## config.mk

```make
export PLATFORM = asap7
export DESIGN_NAME = lector_fifos_salida_flat
export DESIGN_NICKNAME = d
export VERILOG_FILES = /design/src/rtl/lector_pkg.sv /design/src/rtl/lector_fifos_salida_if.sv /design/src/rtl/lector_arbitro.sv /design/src/rtl/lector_fifos_salida.sv /design/src/flat_wrapper.sv
export SDC_FILE = /design/constraint.sdc
export NUM_CORES = 1
export LEC_CHECK = 0
export BUFFER_PORTS_ARGS = -buffer_cell BUFx4_ASAP7_75t_R
export CORE_MARGIN = 1
export CORE_UTILIZATION = 38
export CORNER = BC
export CTS_BUF_LIST = BUFx16f_ASAP7_75t_R
export DETAILED_ROUTE_END_ITERATION = 16
export SLEW_MARGIN = 5
export SYNTH_ARGS = -nofsm -noshare
export SYNTH_HDL_FRONTEND = slang
export SYNTH_SLANG_ARGS = --single-unit
```

## constraint.sdc

```tcl
# times in ps, capacitances in fF
create_clock -name clk -period 240 [get_ports clk]
set_input_delay 12 -clock clk [delete_from_list [all_inputs] [get_ports clk]]
set_output_delay 12 -clock clk [all_outputs]
set_load 0.5 [all_outputs]
```

## src/rtl/lector_pkg.sv

```systemverilog
// Shared constants and state encoding for the output-FIFO reader.
package lector_pkg;
    localparam int NUM_CH     = 4;
    localparam int CH_W       = 2;
    localparam int DATA_W_DEF = 10;
    localparam int CNT_W_DEF  = 5;

    typedef enum logic [1:0] {
        ST_RESET  = 2'd0,
        ST_INIT   = 2'd1,
        ST_IDLE   = 2'd2,
        ST_ACTIVE = 2'd3
    } state_t;
endpackage

```

## src/rtl/lector_fifos_salida_if.sv

```systemverilog
// FIFO-bank, sink and counter-readback signals of the reader; master = reader side.
interface lector_fifos_salida_if #(
    parameter int data_width = 10,
    parameter int cnt_width  = 5
);
    import lector_pkg::*;

    logic                  empty4, empty5, empty6, empty7;
    logic [data_width-1:0] FIFO_data_out4, FIFO_data_out5, FIFO_data_out6, FIFO_data_out7;
    logic                  pop4, pop5, pop6, pop7;
    logic [data_width-1:0] data_out;
    logic [CH_W-1:0]       src_out;
    logic                  valid_out;
    logic                  sink_ready;
    logic                  req;
    logic [CH_W-1:0]       idx;
    logic [cnt_width-1:0]  contador_out;
    logic                  valid_contador;

    modport master (
        input  empty4, empty5, empty6, empty7,
        input  FIFO_data_out4, FIFO_data_out5, FIFO_data_out6, FIFO_data_out7,
        output pop4, pop5, pop6, pop7,
        output data_out, src_out, valid_out,
        input  sink_ready, req, idx,
        output contador_out, valid_contador
    );

    modport slave (
        output empty4, empty5, empty6, empty7,
        output FIFO_data_out4, FIFO_data_out5, FIFO_data_out6, FIFO_data_out7,
        input  pop4, pop5, pop6, pop7,
        input  data_out, src_out, valid_out,
        output sink_ready, req, idx,
        input  contador_out, valid_contador
    );
endinterface

```

## src/rtl/lector_arbitro.sv

```systemverilog
// Picks one non-empty FIFO per cycle. ARB_RR_EN selects round-robin, else fixed
// priority with FIFO4 highest.
module lector_arbitro
    import lector_pkg::*;
(
    input  logic              clk,
    input  logic              reset,
    input  logic [NUM_CH-1:0] i_empty,
    input  logic              i_en,
    output logic [NUM_CH-1:0] o_pop,
    output logic [CH_W-1:0]   o_gnt
);
    logic            w_found;
    logic [CH_W-1:0] w_gnt;

`ifdef ARB_RR_EN
    logic [CH_W-1:0] r_ptr;
    logic [CH_W-1:0] w_c;

    always_comb begin
        w_found = 1'b0;
        w_gnt   = '0;
        w_c     = '0;
        for (int k = 0; k < NUM_CH; k++) begin
            w_c = r_ptr + CH_W'(k);
            if (!w_found && !i_empty[w_c]) begin
                w_found = 1'b1;
                w_gnt   = w_c;
            end
        end
    end

    // Pointer lands on the FIFO after the one just granted.
    always_ff @(posedge clk) begin
        if (reset)       r_ptr <= '0;
        else if (|o_pop) r_ptr <= w_gnt + CH_W'(1);
    end
`else
    logic w_unused;
    assign w_unused = clk ^ reset;

    always_comb begin
        w_found = 1'b0;
        w_gnt   = '0;
        for (int k = NUM_CH - 1; k >= 0; k--) begin
            if (!i_empty[k]) begin
                w_found = 1'b1;
                w_gnt   = CH_W'(k);
            end
        end
    end
`endif

    assign o_pop = (i_en && w_found) ? (NUM_CH'(1) << w_gnt) : '0;
    assign o_gnt = w_gnt;
endmodule

```

## src/rtl/lector_fifos_salida.sv

```systemverilog
// Output FIFO bank reader: pops FIFOs 4..7 into a 2-entry buffer, keeps saturating
// per-FIFO word counts. Arbitration mode set by ARB_RR_EN (see lector_arbitro).
module lector_fifos_salida
    import lector_pkg::*;
#(
    parameter int data_width = DATA_W_DEF,
    parameter int cnt_width  = CNT_W_DEF
) (
    input  logic                 clk,
    input  logic                 reset,
    input  logic                 init,
    output logic                 IDLE,
    lector_fifos_salida_if.master bus
);
    state_t                               r_state, w_next;
    logic                                 w_active, w_grant_en, w_deq;
    logic [2:0]                           w_load;
    logic [NUM_CH-1:0]                    w_empty, w_pop;
    logic [CH_W-1:0]                      w_gnt;
    logic [NUM_CH-1:0][data_width-1:0]    w_fdata;
    logic [data_width-1:0]                w_new;
    logic                                 r_inflight;
    logic [CH_W-1:0]                      r_src_fl;
    logic [1:0]                           r_occ;
    logic [1:0][data_width-1:0]           r_bdata;
    logic [1:0][CH_W-1:0]                 r_bsrc;
    logic [NUM_CH-1:0][cnt_width-1:0]     r_cnt;
    logic                                 r_vcnt;
    logic [cnt_width-1:0]                 r_cnt_out;

    assign w_empty = {bus.empty7, bus.empty6, bus.empty5, bus.empty4};
    assign w_fdata = {bus.FIFO_data_out7, bus.FIFO_data_out6, bus.FIFO_data_out5, bus.FIFO_data_out4};
    assign {bus.pop7, bus.pop6, bus.pop5, bus.pop4} = w_pop;
    assign w_new   = w_fdata[r_src_fl];

    // Slots committed after this cycle's dequeue; a pop may only target a free one.
    assign w_deq      = bus.valid_out & bus.sink_ready;
    assign w_load     = 3'(r_occ) + 3'(r_inflight) - 3'(w_deq);
    assign w_grant_en = w_active & ~reset & ~init & (w_load < 3'd2);

    lector_arbitro u_arb (
        .clk     (clk),
        .reset   (reset),
        .i_empty (w_empty),
        .i_en    (w_grant_en),
        .o_pop   (w_pop),
        .o_gnt   (w_gnt)
    );

    always_ff @(posedge clk) begin
        if (reset) r_state <= ST_RESET;
        else       r_state <= w_next;
    end

    always_comb begin
        w_next = r_state;
        if (init) w_next = ST_INIT;
        else begin
            case (r_state)
                ST_RESET:  w_next = ST_INIT;
                ST_INIT:   w_next = ST_IDLE;
                ST_IDLE:   if (!(&w_empty)) w_next = ST_ACTIVE;
                ST_ACTIVE: if ((&w_empty) && !r_inflight && r_occ == 2'd0) w_next = ST_IDLE;
                default:   w_next = ST_RESET;
            endcase
        end
    end

    always_comb begin
        IDLE     = (r_state == ST_IDLE);
        w_active = (r_state == ST_ACTIVE);
    end

    // Reset or init also drops a word still in flight from an earlier pop.
    always_ff @(posedge clk) begin
        if (reset || init) begin
            r_inflight <= 1'b0;
            r_src_fl   <= '0;
            r_occ      <= 2'd0;
            r_bdata    <= '0;
            r_bsrc     <= '0;
            r_cnt      <= '0;
        end else begin
            r_inflight <= |w_pop;
            if (|w_pop) r_src_fl <= w_gnt;
            if (r_inflight && r_cnt[r_src_fl] != '1)
                r_cnt[r_src_fl] <= r_cnt[r_src_fl] + cnt_width'(1);
            case ({r_inflight, w_deq})
                2'b10: begin
                    if (r_occ == 2'd0) begin
                        r_bdata[0] <= w_new;
                        r_bsrc[0]  <= r_src_fl;
                    end else begin
                        r_bdata[1] <= w_new;
                        r_bsrc[1]  <= r_src_fl;
                    end
                    r_occ <= r_occ + 2'd1;
                end
                2'b01: begin
                    r_bdata[0] <= r_bdata[1];
                    r_bsrc[0]  <= r_bsrc[1];
                    r_occ      <= r_occ - 2'd1;
                end
                2'b11: begin
                    if (r_occ == 2'd1) begin
                        r_bdata[0] <= w_new;
                        r_bsrc[0]  <= r_src_fl;
                    end else begin
                        r_bdata[0] <= r_bdata[1];
                        r_bsrc[0]  <= r_bsrc[1];
                        r_bdata[1] <= w_new;
                        r_bsrc[1]  <= r_src_fl;
                    end
                end
                default: ;
            endcase
        end
    end

    always_ff @(posedge clk) begin
        if (reset) begin
            r_vcnt    <= 1'b0;
            r_cnt_out <= '0;
        end else if (bus.req && r_state != ST_RESET && r_state != ST_INIT) begin
            r_vcnt    <= 1'b1;
            r_cnt_out <= r_cnt[bus.idx];
        end else begin
            r_vcnt    <= 1'b0;
        end
    end

    assign bus.data_out       = r_bdata[0];
    assign bus.src_out        = r_bsrc[0];
    assign bus.valid_out      = (r_occ != 2'd0);
    assign bus.contador_out   = r_cnt_out;
    assign bus.valid_contador = r_vcnt;
endmodule

```

## src/flat_wrapper.sv

```systemverilog
// flat-port wrapper written by rule: the top's interface ports become plain ports
module lector_fifos_salida_flat import lector_pkg::*;
#(
    parameter int data_width = DATA_W_DEF,
    parameter int cnt_width  = CNT_W_DEF
)
  (clk, reset, init, IDLE, bus_empty4, bus_empty5, bus_empty6, bus_empty7, bus_FIFO_data_out4, bus_FIFO_data_out5, bus_FIFO_data_out6, bus_FIFO_data_out7, bus_pop4, bus_pop5, bus_pop6, bus_pop7, bus_data_out, bus_src_out, bus_valid_out, bus_sink_ready, bus_req, bus_idx, bus_contador_out, bus_valid_contador);
  lector_fifos_salida_if #(.data_width(data_width), .cnt_width(cnt_width)) bus_i ();
  input  logic clk;
  input  logic reset;
  input  logic init;
  output logic IDLE;
  input wire logic [$bits(bus_i.empty4)-1:0] bus_empty4;
  input wire logic [$bits(bus_i.empty5)-1:0] bus_empty5;
  input wire logic [$bits(bus_i.empty6)-1:0] bus_empty6;
  input wire logic [$bits(bus_i.empty7)-1:0] bus_empty7;
  input wire logic [$bits(bus_i.FIFO_data_out4)-1:0] bus_FIFO_data_out4;
  input wire logic [$bits(bus_i.FIFO_data_out5)-1:0] bus_FIFO_data_out5;
  input wire logic [$bits(bus_i.FIFO_data_out6)-1:0] bus_FIFO_data_out6;
  input wire logic [$bits(bus_i.FIFO_data_out7)-1:0] bus_FIFO_data_out7;
  output wire logic [$bits(bus_i.pop4)-1:0] bus_pop4;
  output wire logic [$bits(bus_i.pop5)-1:0] bus_pop5;
  output wire logic [$bits(bus_i.pop6)-1:0] bus_pop6;
  output wire logic [$bits(bus_i.pop7)-1:0] bus_pop7;
  output wire logic [$bits(bus_i.data_out)-1:0] bus_data_out;
  output wire logic [$bits(bus_i.src_out)-1:0] bus_src_out;
  output wire logic [$bits(bus_i.valid_out)-1:0] bus_valid_out;
  input wire logic [$bits(bus_i.sink_ready)-1:0] bus_sink_ready;
  input wire logic [$bits(bus_i.req)-1:0] bus_req;
  input wire logic [$bits(bus_i.idx)-1:0] bus_idx;
  output wire logic [$bits(bus_i.contador_out)-1:0] bus_contador_out;
  output wire logic [$bits(bus_i.valid_contador)-1:0] bus_valid_contador;
  assign bus_i.empty4 = bus_empty4;
  assign bus_i.empty5 = bus_empty5;
  assign bus_i.empty6 = bus_empty6;
  assign bus_i.empty7 = bus_empty7;
  assign bus_i.FIFO_data_out4 = bus_FIFO_data_out4;
  assign bus_i.FIFO_data_out5 = bus_FIFO_data_out5;
  assign bus_i.FIFO_data_out6 = bus_FIFO_data_out6;
  assign bus_i.FIFO_data_out7 = bus_FIFO_data_out7;
  assign bus_pop4 = bus_i.pop4;
  assign bus_pop5 = bus_i.pop5;
  assign bus_pop6 = bus_i.pop6;
  assign bus_pop7 = bus_i.pop7;
  assign bus_data_out = bus_i.data_out;
  assign bus_src_out = bus_i.src_out;
  assign bus_valid_out = bus_i.valid_out;
  assign bus_i.sink_ready = bus_sink_ready;
  assign bus_i.req = bus_req;
  assign bus_i.idx = bus_idx;
  assign bus_contador_out = bus_i.contador_out;
  assign bus_valid_contador = bus_i.valid_contador;
  lector_fifos_salida #(.data_width(data_width), .cnt_width(cnt_width)) u_core (.clk(clk), .reset(reset), .init(init), .IDLE(IDLE), .bus(bus_i));
endmodule
```

==> results.md, run 1 <==
* Sequential fraction of the synthesis area at 0.326
* Max_slew headroom at 0.557
* Crit-path max cell delay at 41 ps
* Reg2Reg Capture Point: u_core.r_cnt[4]$_SDFFE_PP0P_
* CP Cell Sequence: BUFx6f, NAND2x1, OA211x2, OA222x2, AND3x4, NOR2x1, AO21x2
* Worst Path Required at 269 ps
* Worst-Margin Slew at 142 ps
* Initial DRC count at 100
* RR Startpoint: u_core.r_src_fl[1]$_SDFFE_PP0P_
* Yosys warns at 1
* Largest net degree at the start of global routing at 35
* H-tree levels at 3
* First-pass GRT wire length at 1720 um
* Final nets at 546
* Netlist cell types at 26
* Worst Hold Depth at 3
* M2 WL at 456 um
* Post-synthesis cell count at 438
* Hpwl dp at 838 um
* Mapped Area at 51.0 um2
* Status: complete, no violations
* R2R depth at 7
* Clock Tree Root: BUFx16f
* All-Layer GR Usage at 0.0746
* Slowest-stage cell, CP: DFFHQNx1
* Antenna-violating nets left at 0
* Max Slew Vio Count at 0
* CTS tree: done
* Number of port buffers at 74
* Dominant cells by area after synthesis: DFFHQNx1, OA211x2, AO21x1, NAND2x1, BUFx2
* Initial Util at 0.389
* CP max FO at 29
* Routed vias at 3,928
* Syn avg cell area at 0.116 um2
* Cell taking the most area after synthesis: DFFHQNx1
* DIE HEIGHT at 13.6 um
* PD cells at 15,700 nW/um2
* Syn Nets at 489
* Drt drc at 0
* Routed len/inst at 1.90 um
* Clk_skew at 3.63 ps
* Proportion of layout cells with a drive suffix above 1 at 0.500
* Count leader, synth: OA211x2
* Seq cells post-synth at 57
* Leakage at 44.5 nW
* Crit path kind: register to register
* Bufs on Longest Clock Path at 2
* DP Area at 58.5 um2
* CTS clock-pin slew for the worst setup and hold paths at 8 ps
* Die Area at 184 um2
* Routed vias/inst at 6.73
* Final-report setup violation count at 0
* Max_cap viols at 0
* Top sig layer: M5
* CP Launch Type: register
* Yosys top cell area share at 0.326
* Routed wl M3 at 505 um
* Kind of end point of the critical path: register
* HP Class: primary input to register
* GPL Wtd Cong at 0.548
* # IOs at 75
* Commonest cells in the netlist: OA211x2, DFFHQNx1, INVx1
* # Post-CTS Setup Buffers at 0
* Routed Wire Length at 1110 um
* Total power at 0.000975 W
* Antenna diodes at 0
* Number of global-route vias before repair at 3,639
* # clock sinks at 57
* M4 Wirelength at 82 um
* Crit path time final at 235 ps
* Area growth syn-to-layout at 21.4%
* Final Hold Fails at 0
* WP data arrival at 265 ps
* Cell area after layout at 61.9 um2
* Rows at 42
* RSZ-0062 raised after global routing: yes
* CTS buffer count at 9
* Detailed Routing Iterations Pass 1 at 2
* VDD IR max at 4.55 mV
* F_max at 4250 MHz
* Die Wd at 13.6 um
* Grt ovf at 0
* Reg-to-reg slack, setup at 5 ps
* Async S/R FF share, synth at 0
* Hold EP: u_core.r_state[1]$_SDFFE_PP0P_
* Skew-Pair Late Insertion Delay at 37 ps
* Fin crit share at 0.981
* Hold path startpoint: reset
* Std-Cell Core Area at 131 um2
* Primary FF master, synth: DFFHQNx1
-- repair_timing --
| item | CTS | global route |
|---|---|---|
| resized for setup | 0 | 1 |
| endpoints found under the hold margin | 1 | 0 |
| setup endpoints to repair | 0 | 6 |
| hold buffers | 1 | 0 |
-- stage by stage --
stage / setup slack (ps) / instances / utilization / hold WS, ps / TNS (ps)
after floorplan: 26.2 / 438 / - / 12.6 / 0
after global placement: 12.4 / 567 / 0.446 / 31.9 / 0
after detailed placement: 11.8 / 567 / 0.446 / 31.9 / 0
after CTS: 8.99 / 584 / 0.472 / 4.76 / 0
after global routing: -1.38 / 584 / 0.473 / 5.74 / -4.26
final: 4.53 / 584 / 0.473 / 5.45 / 0
-- power by group --
| group | internal [W] | total [W] | switching (W) |
|---|---|---|---|
| Sequential | 0.000366 | 0.000368 | 0.00000227 |
| Combinational | 0.0000546 | 0.0000857 | 0.0000310 |
| Clock | 0.000347 | 0.000521 | 0.000174 |
-- flip-flops by register name, summed over array words and instances (netlist names) --
register / count
u_core.bus.contador_out: 5
u_core.bus.src_out: 2
u_core.bus.valid_contador: 1
u_core.r_cnt: 20
u_core.r_occ: 2
u_core.r_state: 2
u_core.r_inflight: 1
u_core.r_bdata: 10
u_core.r_bsrc: 2
u_core.r_src_fl: 2
u_core.bus.data_out: 10
-- critical path, delay by kind of cell, from the launching register on --
family          cells  cell delay (ps)
compound gates      3               78
simple gates        3               74
flops               1               41
buf+inv             1               23
-- worst max-delay path by stage --
stage | start | slack [ps] | to | cells past startpoint
floorplan | u_core.r_src_fl[1]$_SDFFE_PP0P_ | 26 | u_core.r_cnt[0]$_SDFFE_PP0P_ | 8
global placement | u_core.r_src_fl[1]$_SDFFE_PP0P_ | 12 | u_core.r_cnt[14]$_SDFFE_PP0P_ | 7
detailed placement | u_core.r_src_fl[1]$_SDFFE_PP0P_ | 12 | u_core.r_cnt[7]$_SDFFE_PP0P_ | 7
CTS | u_core.r_inflight$_SDFF_PP0_ | 9 | bus_pop7 | 6
global route | u_core.r_src_fl[1]$_SDFFE_PP0P_ | -1 | u_core.r_cnt[4]$_SDFFE_PP0P_ | 7
finish | u_core.r_src_fl[1]$_SDFFE_PP0P_ | 5 | u_core.r_cnt[4]$_SDFFE_PP0P_ | 7
-- area by class of cell --
cell class,instances,area [um2]
inverter,52,2.30
multi-input combinational,288,28.5
timing repair buffer,87,8.73
sequential,57,16.6
clock buffer,9,2.89
fill,710,69.1
tap,84,2.45
clock inverter,7,0.394
-- per-layer routing --
layer	global-route usage	vias up
M3	0.140	206
M2	0.169	2068
M6	0	0
M7	0	-
M1	-	1590
M4	0.0220	64
M5	0.0351	0
-- logic make-up (layout without fill, tap and decap cells) --
| family | count (synthesis) | count (layout) | share of synthesized area |
|---|---|---|---|
| compound gates | 158 | 158 | 0.328 |
| simple gates | 128 | 128 | 0.224 |
| buf+inv | 93 | 155 | 0.116 |
| flops | 57 | 57 | 0.326 |
| xor+xnor | 2 | 2 | 0.00629 |
-- placed cells by master (no fill, tap or decap) --
cell      Yosys  final
BUFx4         0     74
OA211x2      67     67
DFFHQNx1     57     57
INVx1        51     52
AO21x1       47     47
NAND2x1      45     45
AND2x2       28     28
NOR2x1       22     21
OA21x2       18     18
AO21x2       16     16
OR2x2        12     12
OR3x1        11     11
BUFx3         0     11
BUFx16f       0      9
AND3x1        6      6
INVx2         0      6
AOI21x1       5      5
OAI21x1       3      3
AND4x1        1      1
OR4x1         1      1
AO31x2        1      1
INVx3         1      1
OA222x2       1      1
AND3x4        1      1
NOR3x1        1      1
NOR2x2        0      1
XOR2x2        1      1
XNOR2x2       1      1
BUFx2        36      1
BUFx6f        3      1
No activity file was read; power rests on OpenSTA's default activity.
==> run 2: changes to the inputs <==
- CORE_ASPECT_RATIO: unset -> 1.4
==> run 2 against run 1 <==
Core utilization about the same. Routed wire length increased by 1.6%. Power increased by 0.58%. Fmax increased by 1.9%. Clock power increased by 1%. Register-to-register slack improved by 6 ps. Non-clock buffer count decreased by 3. Sequential share of layout area decreased by 0.063 points. First-iteration DRC count decreased by 4.0%. Global-route usage increased by 0.22 points. Design area increased by 0.24%. Combinational power increased by 0.7%.
==> results.md, run 2 (same netlist as run 1, synthesis figures left out) <==
* Number of flip-flops under the largest register name at 20
* Status: complete, no violations
* HP Class: primary input to register
* Kind of end point of the critical path: output pin
* Setup TNS at 0 ps
* Placed cells at 580
* H-tree levels at 3
* Drt drc at 0
* RR Startpoint: u_core.r_src_fl[1]$_SDFFE_PP0P_
* Max Slew Vio Count at 0
* Number of port buffers at 74
* Std-Cell Core Area at 131 um2
* # Post-CTS Setup Buffers at 0
* Antenna diodes at 0
* Antenna-violating nets left at 0
* Most frequent cells in the layout: BUFx4, OA211x2, DFFHQNx1
* # IOs at 75
* Hold path startpoint: bus_req
* Crit path time final at 231 ps
* All-Layer GR Usage at 0.0767
* Initial DRC count at 96
* First-pass GRT wire length at 1780 um
* Detailed Routing Iterations Pass 1 at 4
* Largest reg by FF count: u_core.r_cnt
* Hpwl dp at 854 um
* CTS buffer count at 9
* Proportion of layout cells with a drive suffix above 1 at 0.493
* Fin crit share at 0.963
* Leakage at 44.1 nW
* WP data arrival at 219 ps
* Clk_skew at 2.34 ps
* Finished Layout Cells at 597
* Routed vias/inst at 6.55
* RSZ-0062 raised after global routing: no
* Die Area at 185 um2
* Routed len/inst at 1.88 um
* Routed Wire Length at 1130 um
* VDD IR max at 4.97 mV
* Total power at 0.000980 W
* Initial Util at 0.389
* Die Wd at 11.8 um
* CP Cell Sequence: OA21x2, AOI21x1, NOR2x1, AND3x1, AND3x1, BUFx4
* Rows at 50
* DIE HEIGHT at 15.7 um
* Final Hold Fails at 0
* Slowest-stage cell, CP: DFFHQNx1
* CTS tree: done
* Worst-Margin Slew at 106 ps
* Crit path kind: register to output pin
* GPL Wtd Cong at 0.532
* # clock sinks at 57
* Commonest non-fill, non-tap cell in the layout: BUFx4
* Clock Tree Root: BUFx16f
* Bufs on Longest Clock Path at 2
* Max_slew headroom at 0.669
* Area growth syn-to-layout at 21.7%
* Routed vias at 3,910
* Crit-path max cell delay at 57 ps
* Grt ovf at 0
* Critical Path Most Common Cell: AND3x1
* Final-report setup violation count at 0
* F_max at 4330 MHz
* PD cells at 15,800 nW/um2
* Number of global-route vias before repair at 3,737
* Worst Path Required at 228 ps
* Skew-Pair Late Insertion Delay at 37 ps
* Setup crit start: u_core.r_inflight$_SDFF_PP0_
* CP max FO at 9
* CTS clock-pin slew for the worst setup and hold paths at 8 ps
* Final nets at 543
* Largest net degree at the start of global routing at 27
* FILL cells at 691
* CP Launch Type: register
* Max_cap viols at 0
run 2: cell types whose count changed in the layout (fill, tap and decap cells not counted):
cell,previous run,this run
BUFx3,11,8
INVx3,1,2
INVx2,6,4
INVx1,52,53
NOR2x1,21,22
NOR2x2,1,0
run 2: path summary, 6_finish.rpt:
check,endpoint,cells after the start,slack (ps)
setup / recovery,bus_pop7,6,9
hold / removal,u_core.bus.valid_contador$_SDFF_PP0_,3,5
setup reg to reg,u_core.r_cnt[2]$_SDFFE_PP0P_,7,11
hold reg to reg,u_core.r_state[1]$_SDFFE_PP0P_,1,43
run 2: through the flow:
step | instance area, um2 | setup slack [ps] | utilization | hold slack (ps)
final | 62.1 | 8.85 | 0.473 | 5.10
after global routing | 62.1 | 0.0160 | 0.473 | 3.96
after CTS | 62.1 | 8.41 | 0.473 | 4.66
after detailed placement | 58.7 | 10.7 | 0.447 | 31.4
after global placement | 58.7 | 10.1 | 0.447 | 31.3
after floorplan | 51.0 | 26.2 | - | 12.6
run 2: cell type report:
cell class	instances	area, um2	area share
Multi-Input combinational cell	288	28.5	0.459
Sequential cell	57	16.6	0.268
Timing Repair Buffer	84	8.47	0.136
Tap cell	100	2.92	0.0470
Clock buffer	9	2.89	0.0465
Inverter	52	2.30	0.0371
Clock inverter	7	0.394	0.00634
run 2: power breakdown:
part           switching [W]  internal [W]  total (W)  leakage, nW
sequential        0.00000225      0.000366   0.000368         9.39
combinational      0.0000317     0.0000545  0.0000863         31.6
clock               0.000178      0.000348   0.000526         3.15
total               0.000212      0.000768   0.000980         44.1
run 2: critical path: cells and delay by family, from the launching register on:
family | cells | cell delay, ps
buffers and inverters | 1 | 17
flip-flops | 1 | 57
AO/OA/AOI/OAI | 2 | 35
AND/OR/NAND/NOR | 3 | 72
run 2: routing by layer:
metal,up-vias,track usage,wire length (um)
M2,2061,0.144,373
M4,76,0.0173,67
M3,189,0.159,576
M6,0,0,0
M5,0,0.0546,107
M7,-,0,0
M1,1584,-,-
run 2: what timing repair did:
action,CTS,global route
gates resized for setup,0,0
hold buffers,1,0
hold endpoints to repair,1,0
==> run 3: changes to the inputs <==
- CTS_BUF_LIST: BUFx16f_ASAP7_75t_R -> unset
==> run 3 against run 2 <==
Clock power down 44%. Sequential share of layout area up 0.48 points. Final cell count up 1.0%. Routed wire length down 0.98%. Critical endpoint is now u_core.r_cnt[7]$_SDFFE_PP0P_.
==> results.md, run 3 (same netlist as run 1, synthesis figures left out) <==
* Status: complete, no violations
* Crit path kind: register to register
* Commonest non-fill, non-tap cell in the layout: BUFx4
* Crit path time final at 229 ps
* Die Area at 185 um2
* Most frequent cells in the layout: BUFx4, OA211x2, DFFHQNx1
* # IOs at 75
* Worst Hold Depth at 3
* Routed vias/inst at 6.46
* Die Wd at 11.8 um
* Number of port buffers at 74
* Routed len/inst at 1.85 um
* VDD IR max at 3.12 mV
* Number of flip-flops under the largest register name at 20
* Fin crit share at 0.954
* Worst Path Required at 278 ps
* CP Launch Type: register
* Hpwl dp at 854 um
* Clock Tree Root: BUFx4
* Worst-Margin Slew at 106 ps
* Detailed Routing Iterations Pass 1 at 3
* DIE HEIGHT at 15.7 um
* Max_cap viols at 0
* Grt ovf at 0
* Skew-Pair Late Insertion Delay at 46 ps
* HP Class: primary input to register
* Largest net degree at the start of global routing at 27
* Kind of end point of the critical path: register
* Max_slew headroom at 0.670
* Initial Util at 0.389
* Largest reg by FF count: u_core.r_cnt
* CP max FO at 24
* H-tree levels at 3
* First-pass GRT wire length at 1760 um
* Dpl ws at 10.7 ps
* # Post-CTS Setup Buffers at 0
* CTS tree: done
* Proportion of layout cells with a drive suffix above 1 at 0.507
* R2R depth at 7
* Std-Cell Core Area at 131 um2
* CTS clock-pin slew for the worst setup and hold paths at 15 ps
* Drt drc at 0
* Bufs on Longest Clock Path at 2
* Max Slew Vio Count at 0
* Hold path startpoint: bus_empty5
* Final-report setup violation count at 0
* CTS buffer count at 9
* # clock sinks at 57
* Final setup margin at 11.1 ps
* RSZ-0062 raised after global routing: no
* Rows at 50
* F_max at 4370 MHz
* Area growth syn-to-layout at 19.7%
* Clk_skew at 2.89 ps
* All-Layer GR Usage at 0.0757
* WP data arrival at 267 ps
* Setup TNS at 0 ps
* Setup crit start: u_core.r_src_fl[1]$_SDFFE_PP0P_
* Routed vias at 3,896
* RR Startpoint: u_core.r_src_fl[1]$_SDFFE_PP0P_
* Leakage at 42.6 nW
* Antenna-violating nets left at 0
* GPL Wtd Cong at 0.532
* Number of global-route vias before repair at 3,740
* Initial DRC count at 98
* Antenna diodes at 0
* PD cells at 12,300 nW/um2
* Final Hold Fails at 0
* Routed Wire Length at 1110 um
* FILL cells at 691
* Final nets at 549
-- run 3: per-stage QoR --
| stage | instances | hold slack [ps] | power, W | area (um2) | utilization |
|---|---|---|---|---|---|
| 2_1_floorplan | 438 | 12.6 | 0.000424 | 51.0 | - |
| 3_3_place_gp | 580 | 31.3 | 0.000462 | 58.7 | 0.447 |
| 3_5_place_dp | 580 | 31.4 | 0.000462 | 58.7 | 0.447 |
| 4_1_cts | 603 | 3.82 | 0.000751 | 61.0 | 0.465 |
| 5_1_grt | 603 | 3.71 | 0.000766 | 61.0 | 0.465 |
| 6_report | 603 | 5.32 | 0.000748 | 61.0 | 0.465 |
-- run 3: final timing paths --
path	to	slack, ps
worst max-delay path	u_core.r_cnt[7]$_SDFFE_PP0P_	11
worst min-delay path	u_core.r_src_fl[1]$_SDFFE_PP0P_	5
worst min register to register	u_core.r_state[1]$_SDFFE_PP0P_	43
worst max register to register	u_core.r_cnt[7]$_SDFFE_PP0P_	11
-- run 3: metal layers --
metal | vias to the layer above | routed length, um | track usage
M3 | 179 | 568 | 0.156
M2 | 2045 | 377 | 0.144
M1 | 1596 | - | -
M5 | 0 | 102 | 0.0502
M6 | 0 | 0 | 0
M7 | - | 0 | 0
M4 | 76 | 66 | 0.0195
-- run 3: final cells by class --
class / count / area, um2 / share of cell area
clock inverter: 1 / 0.0729 / 0.00119
sequential: 57 / 16.6 / 0.273
clock buffer: 15 / 1.65 / 0.0270
tap: 100 / 2.92 / 0.0478
timing repair buffer: 90 / 8.91 / 0.146
multi-input combinational: 288 / 28.5 / 0.468
inverter: 52 / 2.30 / 0.0378
-- run 3: power by group --
part,internal (W),total [W],switching [W]
Clock,0.000159,0.000297,0.000137
Combinational,0.0000560,0.0000882,0.0000322
Sequential,0.000361,0.000363,0.00000225
-- run 3: critical path: stages, from the launching register on --
cell and delay, ps:
DFFHQNx1 40, BUFx6f 21, BUFx3 30, INVx1 9, BUFx3 26, OR3x1 39, NOR2x1 22, AO21x2 20
-- run 3: timing repair --
action                                 CTS  global route
setup endpoints to repair                2             2
hold buffers                             7             0
resized for setup                        1             1
endpoints found under the hold margin    4             0
cloned                                   0             0
